--- src/rtl/round_sequencer.sv ---
// -----------------------------------------------------------------------------
// round_sequencer
//
// Sequencing controller placed in front of the Hangman game handler. It turns
// raw keyboard events into clean load/load_x strobes, picks the round's word
// from a free-running counter, filters repeated letters, watches the handler's
// game_state for a win or loss, keeps a saturating win score and holds the
// result for HOLD_CYCLES clocks before going back to idle.
//
// Ports:
//   clk           system clock
//   reset         asynchronous active-high reset
//   key_valid     one-cycle key event pulse
//   key_code      0..25 letter A..Z, 26 start, 27..31 ignored
//   game_state    handler state: 0 START, 1 INGAME, 2 WINGAME, 3 LOSTGAME
//   word_mask     word ROM data; valid one cycle after word_idx changes
//   word_idx      word ROM address
//   mask          registered word mask for the handler
//   load          one-cycle load strobe to the handler (registered)
//   load_x        key code accompanying load, 0 whenever load is low
//   used_letters  letters already issued this round
//   score         rounds won since reset, saturating at 255
//   busy          high whenever the sequencer is not idle
//   round_done    one-cycle pulse when the result hold expires
// -----------------------------------------------------------------------------
module round_sequencer #(
    parameter int WORD_COUNT  = 16,
    parameter int IDX_W       = 4,
    parameter int HOLD_CYCLES = 100
) (
    input  logic             clk,
    input  logic             reset,
    input  logic             key_valid,
    input  logic [4:0]       key_code,
    input  logic [1:0]       game_state,
    input  logic [25:0]      word_mask,
    output logic [IDX_W-1:0] word_idx,
    output logic [25:0]      mask,
    output logic             load,
    output logic [4:0]       load_x,
    output logic [25:0]      used_letters,
    output logic [7:0]       score,
    output logic             busy,
    output logic             round_done
);

    localparam int HOLD_W = (HOLD_CYCLES > 1) ? $clog2(HOLD_CYCLES) : 1;
    localparam logic [HOLD_W-1:0] HOLD_LAST = HOLD_W'(HOLD_CYCLES - 1);
    localparam logic [IDX_W-1:0]  FREE_LAST = IDX_W'(WORD_COUNT - 1);
    localparam logic [4:0]        KEY_START = 5'd26;

    typedef enum logic [2:0] {
        S_IDLE,
        S_SELECT,
        S_ARM,
        S_PLAY,
        S_ISSUE,
        S_WAIT,
        S_HOLD
    } state_t;

    state_t            state_q, state_d;
    logic [IDX_W-1:0]  free_q, free_d;
    logic [IDX_W-1:0]  word_idx_q, word_idx_d;
    logic [25:0]       mask_q, mask_d;
    logic [25:0]       used_q, used_d;
    logic [7:0]        score_q, score_d;
    logic [4:0]        letter_q, letter_d;
    logic [HOLD_W-1:0] hold_q, hold_d;
    logic              load_q, load_d;
    logic [4:0]        load_x_q, load_x_d;
    logic              done_q, done_d;

    always_ff @(posedge clk or posedge reset) begin
        if (reset) begin
            state_q    <= S_IDLE;
            free_q     <= '0;
            word_idx_q <= '0;
            mask_q     <= '0;
            used_q     <= '0;
            score_q    <= '0;
            letter_q   <= '0;
            hold_q     <= '0;
            load_q     <= 1'b0;
            load_x_q   <= '0;
            done_q     <= 1'b0;
        end else begin
            state_q    <= state_d;
            free_q     <= free_d;
            word_idx_q <= word_idx_d;
            mask_q     <= mask_d;
            used_q     <= used_d;
            score_q    <= score_d;
            letter_q   <= letter_d;
            hold_q     <= hold_d;
            load_q     <= load_d;
            load_x_q   <= load_x_d;
            done_q     <= done_d;
        end
    end

    always_comb begin
        state_d    = state_q;
        free_d     = (free_q == FREE_LAST) ? '0 : free_q + 1'b1;
        word_idx_d = word_idx_q;
        mask_d     = mask_q;
        used_d     = used_q;
        score_d    = score_q;
        letter_d   = letter_q;
        hold_d     = hold_q;
        // Strobes default low so load_x can never leak a stale code.
        load_d     = 1'b0;
        load_x_d   = '0;
        done_d     = 1'b0;

        case (state_q)
            S_IDLE: begin
                if (key_valid && key_code == KEY_START) begin
                    word_idx_d = free_q;
                    state_d    = S_SELECT;
                end
            end
            // One cycle for the ROM to present the new word.
            S_SELECT: state_d = S_ARM;
            S_ARM: begin
                mask_d   = word_mask;
                used_d   = '0;
                load_d   = 1'b1;
                load_x_d = KEY_START;
                state_d  = S_PLAY;
            end
            S_PLAY: begin
                // Game end outranks any key in the same cycle.
                if (game_state == 2'd2) begin
                    score_d = (score_q == 8'hFF) ? score_q : score_q + 8'd1;
                    hold_d  = '0;
                    state_d = S_HOLD;
                end else if (game_state == 2'd3) begin
                    hold_d  = '0;
                    state_d = S_HOLD;
                end else if (key_valid && key_code <= 5'd25 && !used_q[key_code]) begin
                    used_d[key_code] = 1'b1;
                    letter_d         = key_code;
                    state_d          = S_ISSUE;
                end
            end
            S_ISSUE: begin
                load_d   = 1'b1;
                load_x_d = letter_q;
                state_d  = S_WAIT;
            end
            // Settle cycle for the handler; keys here are lost by design.
            S_WAIT: state_d = S_PLAY;
            S_HOLD: begin
                if (hold_q == HOLD_LAST) begin
                    done_d  = 1'b1;
                    hold_d  = '0;
                    state_d = S_IDLE;
                end else begin
                    hold_d = hold_q + 1'b1;
                end
            end
            default: state_d = S_IDLE;
        endcase
    end

    assign word_idx     = word_idx_q;
    assign mask         = mask_q;
    assign load         = load_q;
    assign load_x       = load_x_q;
    assign used_letters = used_q;
    assign score        = score_q;
    assign busy         = (state_q != S_IDLE);
    assign round_done   = done_q;

endmodule

--- config.mk ---
export PLATFORM = asap7
export DESIGN_NAME = round_sequencer
export DESIGN_NICKNAME = d
export VERILOG_FILES = /design/src/rtl/round_sequencer.sv
export SDC_FILE = /design/constraint.sdc
export NUM_CORES = 1
export LEC_CHECK = 0
export ABC_AREA = 1
export ABC_CLOCK_PERIOD_IN_PS = 460
export BUFFER_PORTS_ARGS = -buffer_cell BUFx2_ASAP7_75t_R
export CORE_MARGIN = 1.5
export CORE_UTILIZATION = 31
export CORNER = TC
export CTS_CLUSTER_SIZE = 40
export DETAILED_ROUTE_END_ITERATION = 10
export SLEW_MARGIN = 20
export SYNTH_ARGS = -nofsm -noshare
export SYNTH_HDL_FRONTEND = slang
export SYNTH_SLANG_ARGS = --single-unit
--- constraint.sdc ---
# times in ps, capacitances in fF
create_clock -name clk -period 460 [get_ports clk]
set_input_delay 23 -clock clk [delete_from_list [all_inputs] [get_ports clk]]
set_output_delay 23 -clock clk [all_outputs]
set_load 2 [all_outputs]
==> out/metrics.csv, run 1 <==
metric,value,unit
core,273,um2
syn2layout_area_growth,23.7,%
drv_slew,0,
crit_top_cell,INVx1,
slowest_stage,DFFASRHQNx1,
setup_viol,0,
critical-path-top-delay-family,simple AND/OR/NAND/NOR gates,
crit_required,510,ps
synth_seq_cells,90,
wl_m4,123,um
path_buf_inv,3,
critical_path_class,register to register,
busiest_layer,M2,
dr_wl_m3,883,um
layout-drive-gt1-share,39.6,%
cts_tree,built,
max_stage_delay,78,ps
fin_tns_setup,0,ps
synth_commonest_cells,"DFFASRHQNx1 (90), INVx1 (85), AO21x1 (66)",
final_cells,979,
p_sw,0.000123,W
clkSinkCount,90,
row_count,61,
vias_per_cell,5.93,
io_pins,108,
cts_buffers,9,
grtUsageTotal,5.80,%
dr_total_vias,5801,
rsz0062_at_grt,false,
cts.path.max_buffers,2,
crit_arrival,366,ps
ys_async_sr_fraction,100,%
power_density,3130,nW/um2
initial_core_util,31.3,%
drc_errors,0,
clk_pin_slew_worst_paths,29,ps
hold_ws,3.97,ps
post_cts_resized,0,
cts_max_level,3,
postRouteAntennaNets,0,
timing.fmax,3.16,GHz
postCtsSetupBuffers,0,
slew_headroom,38.1,%
synth.top_cell.area_share,39.9,%
synth_area_per_cell,0.144,um2
netlist_top_cells_area,"DFFASRHQNx1 (40%), NAND3x2 (8.5%), AO21x1 (6.8%)",
vdd_drop_max,0.00132,V
synth_area_leader_cell,DFFASRHQNx1,
grt_pass1_vias,5484,
grt_max_degree,82,
cts_root_buf,BUFx4,
leakagePower,88.4,nW
drt_iter0_drc,112,
min_period,316,ps
first_pass_iters,4,
die_y,19.6,um
dp.cells,891,
worst-path-max-fanout,17,
diodes,0,
die_w,19.6,um
syn_inst,592,
m3_usage,11.6,%
m4_usage,1.56,%
gp_congestion,0.538,
place.detailed.hpwl,1.29,mm
fin_skew,5.28,ps
cts-hold-fix-buffers,64,
gr-usage-m2,13.6,%
drt-m2-wl,756,um
status,completed,
tightest_slew,198,ps
synthFlopType,DFFASRHQNx1,
wl_per_cell,1.87,um
syn-cell-area,85.5,um2
power_frac_comb,13.6,%
maxCapViolations,0,
path_cells,INVx1 -> NAND2x1 -> NOR2x1 -> AND2x2 -> INVx1 -> NOR3x2 -> BUFx3 -> OAI21x1 -> NAND2x2,
period_share,68.7,%
hold_class,input port to register,
nets,888,
netSwitchingFraction,37.2,%
dpl_cell_area,98.3,um2
endpoint_kind,register,
drt-total-wl,1.83,mm
design_area,106,um2
port_buffers,107,
yosysUniqueCellTypes,34,
synth_warnings,1,
clk_latency,68,ps
yosysSeqAreaShare,39.9,%
p_seq_share,41.6,%
dieArea,385,um2
overflow,0,
clkPwrFrac,44.8,%
grt_pass1_wl,2.88,mm
yosysMostFrequentCell,DFFASRHQNx1,
p_int,0.000208,W
cp-start-kind,register,
finalHoldViolations,0,
## routing by layer
layer  up-vias  share of wire (%)
M1        2255                  -
M2        3220                 41
M3         261                 48
M4          65                6.7
M5           0                3.8
M6           0                  0
M7           -                  0
## worst reg2reg max path, stage by stage, from the launching register on
cell	delay (ps)
DFFASRHQNx1	78
INVx1	23
NAND2x1	20
NOR2x1	17
AND2x2	33
INVx1	21
NOR3x2	17
BUFx3	42
OAI21x1	30
NAND2x2	19
## cell type report
| cell class | count | area, um2 |
|---|---|---|
| clock buffer | 10 | 1.12 |
| clock inverter | 6 | 1.08 |
| fill | 1322 | 167 |
| inverter | 114 | 5.51 |
| multi-input combinational | 360 | 42.4 |
| sequential | 90 | 34.1 |
| tap | 122 | 3.56 |
| tie | 90 | 3.94 |
| timing repair buffer | 187 | 14.0 |
## power by group through the flow
stage          clock network [W]  logic (W)  registers, W
4_1_cts                 0.000152  0.0000439      0.000138
2_1_floorplan                  0  0.0000274      0.000143
3_5_place_dp                   0  0.0000357      0.000143
3_3_place_gp                   0  0.0000356      0.000143
6_report                0.000148  0.0000450      0.000138
5_1_grt                 0.000159  0.0000476      0.000138
## logic make-up (layout without fill, tap and decap cells)
| kind of cell | Yosys count | count (layout) | share of synthesized area, % |
|---|---|---|---|
| compound gates | 137 | 137 | 16.6 |
| xor+xnor | 9 | 9 | 1.69 |
| flops | 90 | 90 | 39.9 |
| buf+inv | 141 | 317 | 10.5 |
| other cells | 1 | 90 | 0.0511 |
| simple gates | 214 | 214 | 31.2 |
## worst paths after layout
path	to	startpoint	depth (start not counted)	slack [ps]
max in group asynchronous	mask[18]	reset	4	342
setup / recovery	used_letters[21]	state_q[0]	9	144
min in group asynchronous	used_letters[19]	reset	3	7
hold / removal	state_q[1]	game_state[1]	4	4
hold reg to reg	score[7]	score[7]	1	55
setup reg to reg	used_letters[21]	state_q[0]	9	144
## cells in the final DEF (no fill, tap or decap), types with 4 or more instances in the layout
| cell | instances |
|---|---|
| DFFASRHQNx1 | 90 |
| AND2x2 | 32 |
| OAI21x1 | 44 |
| NAND3x1 | 5 |
| BUFx6f | 5 |
| AOI21x1 | 13 |
| AOI22x1 | 5 |
| NOR2x2 | 6 |
| NAND2x2 | 28 |
| AO32x1 | 4 |
| INVx2 | 26 |
| BUFx4 | 9 |
| AND3x1 | 11 |
| NAND3x2 | 25 |
| BUFx2 | 179 |
| NOR2x1 | 59 |
| XOR2x2 | 9 |
| TIEHIx1 | 90 |
| AO21x1 | 66 |
| INVx1 | 84 |
| NAND2x1 | 37 |
## stage by stage
stage	worst slack (ps)	utilization (%)	total power, W
2_1_floorplan	178	-	0.000170
3_3_place_gp	84.9	36.0	0.000178
3_5_place_dp	82.5	36.0	0.000178
4_1_cts	146	38.5	0.000334
5_1_grt	129	38.7	0.000344
6_report	144	38.7	0.000331
## sequential cells by signal, summed over array words and instances, names as in the netlist
register,flops
used_letters,26
mask,26
round_done,1
load_x,5
free_q,4
load,1
hold_q,7
word_idx,4
state_q,3
letter_q,5
score,8
No activity file was read; power rests on OpenSTA's default activity.
==> run 2: changes to the inputs <==
--- a/config.mk
+++ b/config.mk
@@ -6,7 +6,7 @@
 export NUM_CORES = 1
 export LEC_CHECK = 0
 export ABC_AREA = 1
-export ABC_CLOCK_PERIOD_IN_PS = 460
+export ABC_CLOCK_PERIOD_IN_PS = 320
 export BUFFER_PORTS_ARGS = -buffer_cell BUFx2_ASAP7_75t_R
 export CORE_MARGIN = 1.5
 export CORE_UTILIZATION = 31
==> constraint.sdc (replaced) <==
# times in ps, capacitances in fF
create_clock -name clk -period 320 [get_ports clk]
set_input_delay 16 -clock clk [delete_from_list [all_inputs] [get_ports clk]]
set_output_delay 16 -clock clk [all_outputs]
set_load 2 [all_outputs]
==> run 2 against run 1 <==
  * Non-clock buffer count up 36
  * Setup slack got worse by 120 ps
  * Critical path depth rose by 1
  * Maximum frequency rose by 6.7%
  * Wire length rose by 1.1%
  * Clock power rose by 42%
  * Core utilization is 1.2 points higher
  * Power increased by 43%
  * Clock skew grew 1.3 ps
  * Critical endpoint is now used_letters[8]
==> out/metrics.csv, run 2 (synthesis gave the netlist of run 1 again) <==
metric,value,unit,change
drc_errors,0,,unchanged
grtUsageTotal,5.95,%,+0.15 points
overflow,0,,unchanged
cts.path.max_buffers,2,,unchanged
worst-path-max-fanout,17,,unchanged
fin_tns_setup,0,ps,unchanged
die_y,19.6,um,unchanged
first_pass_iters,3,,-1
hold_class,input port to register,,
drt-total-wl,1.85,mm,+1.1%
grt_pass1_wl,2.95,mm,+2.5%
clk_latency,69,ps,about the same
gp_congestion,0.548,,+1.8%
min_period,296,ps,-19.9 ps
cts_tree,built,,
endpoint_kind,register,,
io_pins,108,,unchanged
dr_total_vias,6006,,+3.5%
p_int,0.000291,W,+40%
tightest_slew,176,ps,-21.9 ps
post_cts_resized,0,,unchanged
status,completed,,
netSwitchingFraction,38.6,%,+1.4 points
rsz0062_at_grt,false,,
initial_core_util,31.3,%,unchanged
final_cell_mix,"BUFx2 (199), DFFASRHQNx1 (90), TIEHIx1 (90)",,
row_count,61,,unchanged
drt_iter0_drc,137,,+22%
postRouteAntennaNets,0,,unchanged
clkPwrFrac,44.2,%,-0.6 points
grt_pass1_vias,5593,,+2.0%
core,273,um2,unchanged
maxCapViolations,0,,unchanged
cp-start-kind,register,,
wl_per_cell,1.83,um,-2.4%
drv_slew,0,,unchanged
leakagePower,94.7,nW,+7.1%
cts_root_buf,BUFx4,,
port_buffers,107,,unchanged
diodes,0,,unchanged
power_frac_comb,14.1,%,+0.5 points
slew_headroom,44.9,%,+6.8 points
cts_buffers,9,,unchanged
crit_arrival,347,ps,-19 ps
final_common_cell,BUFx2,,
p_seq_share,41.7,%,about the same
dieArea,385,um2,unchanged
crit_required,371,ps,-139 ps
die_w,19.6,um,unchanged
grt_max_degree,82,,unchanged
n_fill_cell,1387,,+4.9%
power_density,4350,nW/um2,+39%
utilization,40.0,%,+1.2 points
finalHoldViolations,0,,unchanged
design_area,109,um2,+3.2%
clk_pin_slew_worst_paths,32,ps,+4 ps
clkSinkCount,90,,unchanged
timing.fmax,3.38,GHz,+6.7%
fin_skew,6.54,ps,+1.26 ps
cts_max_level,3,,unchanged
vdd_drop_max,0.00143,V,+8.2%
p_sw,0.000183,W,+49%
setup_viol,0,,unchanged
syn2layout_area_growth,27.6,%,
period_share,92.6,%,+24 points
vias_per_cell,5.92,,-0.14%
layout-drive-gt1-share,42.0,%,+2.4 points
critical_path_class,register to register,,
place.detailed.hpwl,1.33,mm,+3.1%
dpl_cell_area,99.7,um2,+1.4%
nets,924,,+4.1%
==> run 2: changes by cell type in the layout (fill, tap and decap cells not counted) <==
cell / before / now
BUFx3: 3 / 14
CKINVDCx5p33: 2 / 1
BUFx6f: 5 / 9
BUFx2: 179 / 199
INVx6: 1 / 0
CKINVDCx8: 0 / 1
CKINVDCx6p67: 0 / 1
INVx5: 1 / 2
==> run 2: timing repair <==
item,4_1_cts,5_1_grt
hold buffers,92,0
setup buffers,0,4
endpoints found under the setup margin,0,2
endpoints found under the hold margin,58,0
==> run 2: metrics by stage <==
| step | setup slack (ps) | total power (W) | instances | hold WS (ps) |
|---|---|---|---|---|
| after floorplan | 38.0 | 0.000245 | 681 | 21.5 |
| after global placement | 11.5 | 0.000259 | 903 | 33.7 |
| after detailed placement | 11.0 | 0.000259 | 903 | 33.7 |
| after CTS | 6.37 | 0.000482 | 1011 | 1.57 |
| after global routing | 11.6 | 0.000496 | 1015 | 0.644 |
| final | 23.7 | 0.000475 | 1015 | 4.05 |
==> run 2: final cells by class <==
cell class | count | area [um2] | share of cell area (%)
multi-input cells | 360 | 42.4 | 38.9
flip-flops and latches | 90 | 34.1 | 31.3
repair buffers | 223 | 17.2 | 15.8
inverters | 114 | 5.51 | 5.05
tie cells | 90 | 3.94 | 3.61
well taps | 122 | 3.56 | 3.26
clock inverters | 7 | 1.41 | 1.30
clock buffers | 9 | 0.919 | 0.842
==> run 2: layer usage <==
layer / global-route usage, % / up-vias / wire length [um]
M6: 0 / 0 / 0
M3: 11.6 / 265 / 880
M5: 1.61 / 0 / 73
M7: 0 / - / 0
M2: 14.3 / 3349 / 779
M1: - / 2322 / -
M4: 1.57 / 70 / 119
==> run 2: worst max-delay path, cell delays in order, from the launching register on <==
cell and delay [ps]:
DFFASRHQNx1 65, INVx2 22, NAND2x1 14, AOI21x1 19, OAI21x1 13, NAND2x1 16, NOR2x1 20, NAND3x2 19
BUFx6f 35, NAND3x2 19, NAND2x2 13
==> run 2: power by group through the flow <==
stage                     combinational [W]  clock (W)  sequential (W)
after floorplan                   0.0000393          0        0.000205
after global placement            0.0000535          0        0.000205
after detailed placement          0.0000537          0        0.000205
after CTS                         0.0000672   0.000216        0.000198
after global routing              0.0000712   0.000227        0.000198
final                             0.0000672   0.000210        0.000198
==> run 2: path summary, 6_finish.rpt <==
path	startpoint	depth (start not counted)	slack, ps	endpoint
min in group asynchronous	reset	5	4	score[4]
hold reg to reg	score[7]	1	55	score[7]
hold / removal	key_code[0]	4	4	letter_q[0]
max in group asynchronous	reset	5	267	used_letters[0]
setup / recovery	used_letters[21]	10	24	used_letters[8]
setup reg to reg	used_letters[21]	10	24	used_letters[8]
==> run 3: changes to the inputs <==
--- a/config.mk
+++ b/config.mk
@@ -13,6 +13,9 @@
 export CORNER = TC
 export CTS_CLUSTER_SIZE = 40
 export DETAILED_ROUTE_END_ITERATION = 10
+export GPL_ROUTABILITY_DRIVEN = 0
+export PLACE_DENSITY_LB_ADDON = 0.15
+export SKIP_LAST_GASP = 1
 export SLEW_MARGIN = 20
 export SYNTH_ARGS = -nofsm -noshare
 export SYNTH_HDL_FRONTEND = slang
==> run 3 against run 2 <==
  * Non-clock buffer count decreased by 1
  * Power increased by 0.93%
  * First-iteration DRC count decreased by 18%
  * Global-route usage increased by 0.41 points
  * Critical endpoint is now score[5]
  * Largest cell class unchanged
==> out/metrics.csv, run 3 (synthesis gave the netlist of run 1 again) <==
metric,value,unit,change
post_cts_resized,0,,unchanged
pre_cts_ws,16.0,ps,+4.96 ps
vdd_drop_max,0.00148,V,+3.7%
critical_path_class,register to register,,
drv_slew,0,,unchanged
diodes,0,,unchanged
finalWorstSetupSlack,17.4,ps,-6.30 ps
slowest_stage,DFFASRHQNx1,,
setup_viol,0,,unchanged
max_stage_delay,73,ps,+8 ps
port_buffers,107,,unchanged
power_density,4400,nW/um2,+1.0%
endpoint_kind,register,,
nets,923,,-0.11%
vias_per_cell,5.92,,about the same
hold_class,input port to register,,
final_common_cell,BUFx2,,
min_period,303,ps,+6.30 ps
leakagePower,94.7,nW,about the same
crit_required,374,ps,+3 ps
place.detailed.hpwl,1.45,mm,+8.4%
critical-path-top-delay-family,simple AND/OR/NAND/NOR gates,,
dieArea,385,um2,unchanged
final_cells,1014,,-0.099%
cp-start-kind,register,,
min_from,key_code[0],,
die_w,19.6,um,unchanged
syn2layout_area_growth,27.4,%,
finalHoldViolations,0,,unchanged
drt-total-wl,1.94,mm,+4.9%
io_pins,108,,unchanged
fin_skew,6.06,ps,-0.477 ps
dr_total_vias,6000,,-0.10%
status,completed,,
period_share,94.5,%,+2.0 points
final_cell_mix,"BUFx2 (198), DFFASRHQNx1 (90), TIEHIx1 (90)",,
utilization,39.9,%,-0.043 points
cts_max_level,3,,unchanged
overflow,0,,unchanged
worstReg2RegStart,score[1],,
worst-path-max-fanout,11,,-6
ff2ff_path_depth,8,,-2
fin_tns_setup,0,ps,unchanged
first_pass_iters,3,,unchanged
path_buf_inv,0,,-2
maxCapViolations,0,,unchanged
drc_errors,0,,unchanged
core,273,um2,unchanged
cts_buffers,9,,unchanged
path_cells,NOR2x1 -> AND2x2 -> NAND2x1 -> NOR2x1 -> AND3x1 -> AOI21x1 -> NAND2x1 -> XOR2x2,,
wl_per_cell,1.92,um,+5.0%
grt_pass1_vias,5988,,+7.1%
slew_headroom,55.8,%,+11 points
die_y,19.6,um,unchanged
regToRegSetupSlack,17,ps,-6 ps
grt_max_degree,82,,unchanged
postRouteAntennaNets,0,,unchanged
crit_arrival,356,ps,+9 ps
whs_path_depth,4,,unchanged
timing.fmax,3.31,GHz,-2.1%
grtUsageTotal,6.36,%,+0.41 points
clk_latency,68,ps,about the same
r2r-end,score[5],,
drt_iter0_drc,112,,-18%
clkSinkCount,90,,unchanged
initial_core_util,31.3,%,unchanged
tightest_slew,142,ps,-34.8 ps
whs_endpoint,letter_q[0],,
rsz0062_at_grt,false,,
dp.cells,907,,+0.44%
cts.path.max_buffers,2,,unchanged
cts_root_buf,BUFx4,,
clk_pin_slew_worst_paths,30,ps,-2 ps
grt_pass1_wl,3.13,mm,+6.1%
layout-drive-gt1-share,41.9,%,-0.065 points
row_count,61,,unchanged
cts_tree,built,,
==> run 3: cell type report <==
type	instances	area, um2
multi-input cells	360	42.4
well taps	122	3.56
clock buffers	10	1.12
fillers	1374	164
flip-flops and latches	90	34.1
repair buffers	222	17.2
clock inverters	6	1.11
tie cells	90	3.94
inverters	114	5.51
==> run 3: power by group <==
group | total [W] | switching (W) | internal, W
sequential | 0.000198 | 0.00000111 | 0.000197
combinational | 0.0000681 | 0.0000408 | 0.0000272
clock | 0.000213 | 0.000135 | 0.0000777
==> run 3: worst max-delay path by stage <==
stage / start / end / slack, ps / depth (start not counted)
after floorplan: score[1] / score[1] / 38 / 9
after global placement: key_code[0] / used_letters[9] / 18 / 12
after detailed placement: key_code[0] / used_letters[9] / 16 / 12
after CTS: score[1] / score[5] / 15 / 8
after global routing: score[1] / score[5] / 2 / 8
final: score[1] / score[5] / 17 / 8
==> run 3: stage by stage <==
step           hold slack [ps]  area [um2]  total power (W)
2_1_floorplan             21.5        89.4         0.000245
3_5_place_dp              41.1         100         0.000260
4_1_cts                   1.21         109         0.000485
3_3_place_gp              41.0         100         0.000260
6_report                  5.84         109         0.000479
5_1_grt                   1.04         109         0.000501
==> run 3: routing by layer <==
layer	vias up	track usage [%]	routed length, um
M2	3348	14.1	762
M4	75	1.59	120
M6	0	0	0
M5	0	2.02	83
M1	2323	-	-
M7	-	0	0
M3	254	13.2	978
==> run 3: worst min-delay path: stages <==
cell and delay, ps:
BUFx2 26, BUFx3 28, NAND2x2 12, OAI21x1 8
==> run 3: what timing repair did <==
| item | 4_1_cts | 5_1_grt |
|---|---|---|
| setup buffers | 0 | 0 |
| hold buffers | 91 | 0 |
| endpoints found under the hold margin | 75 | 0 |
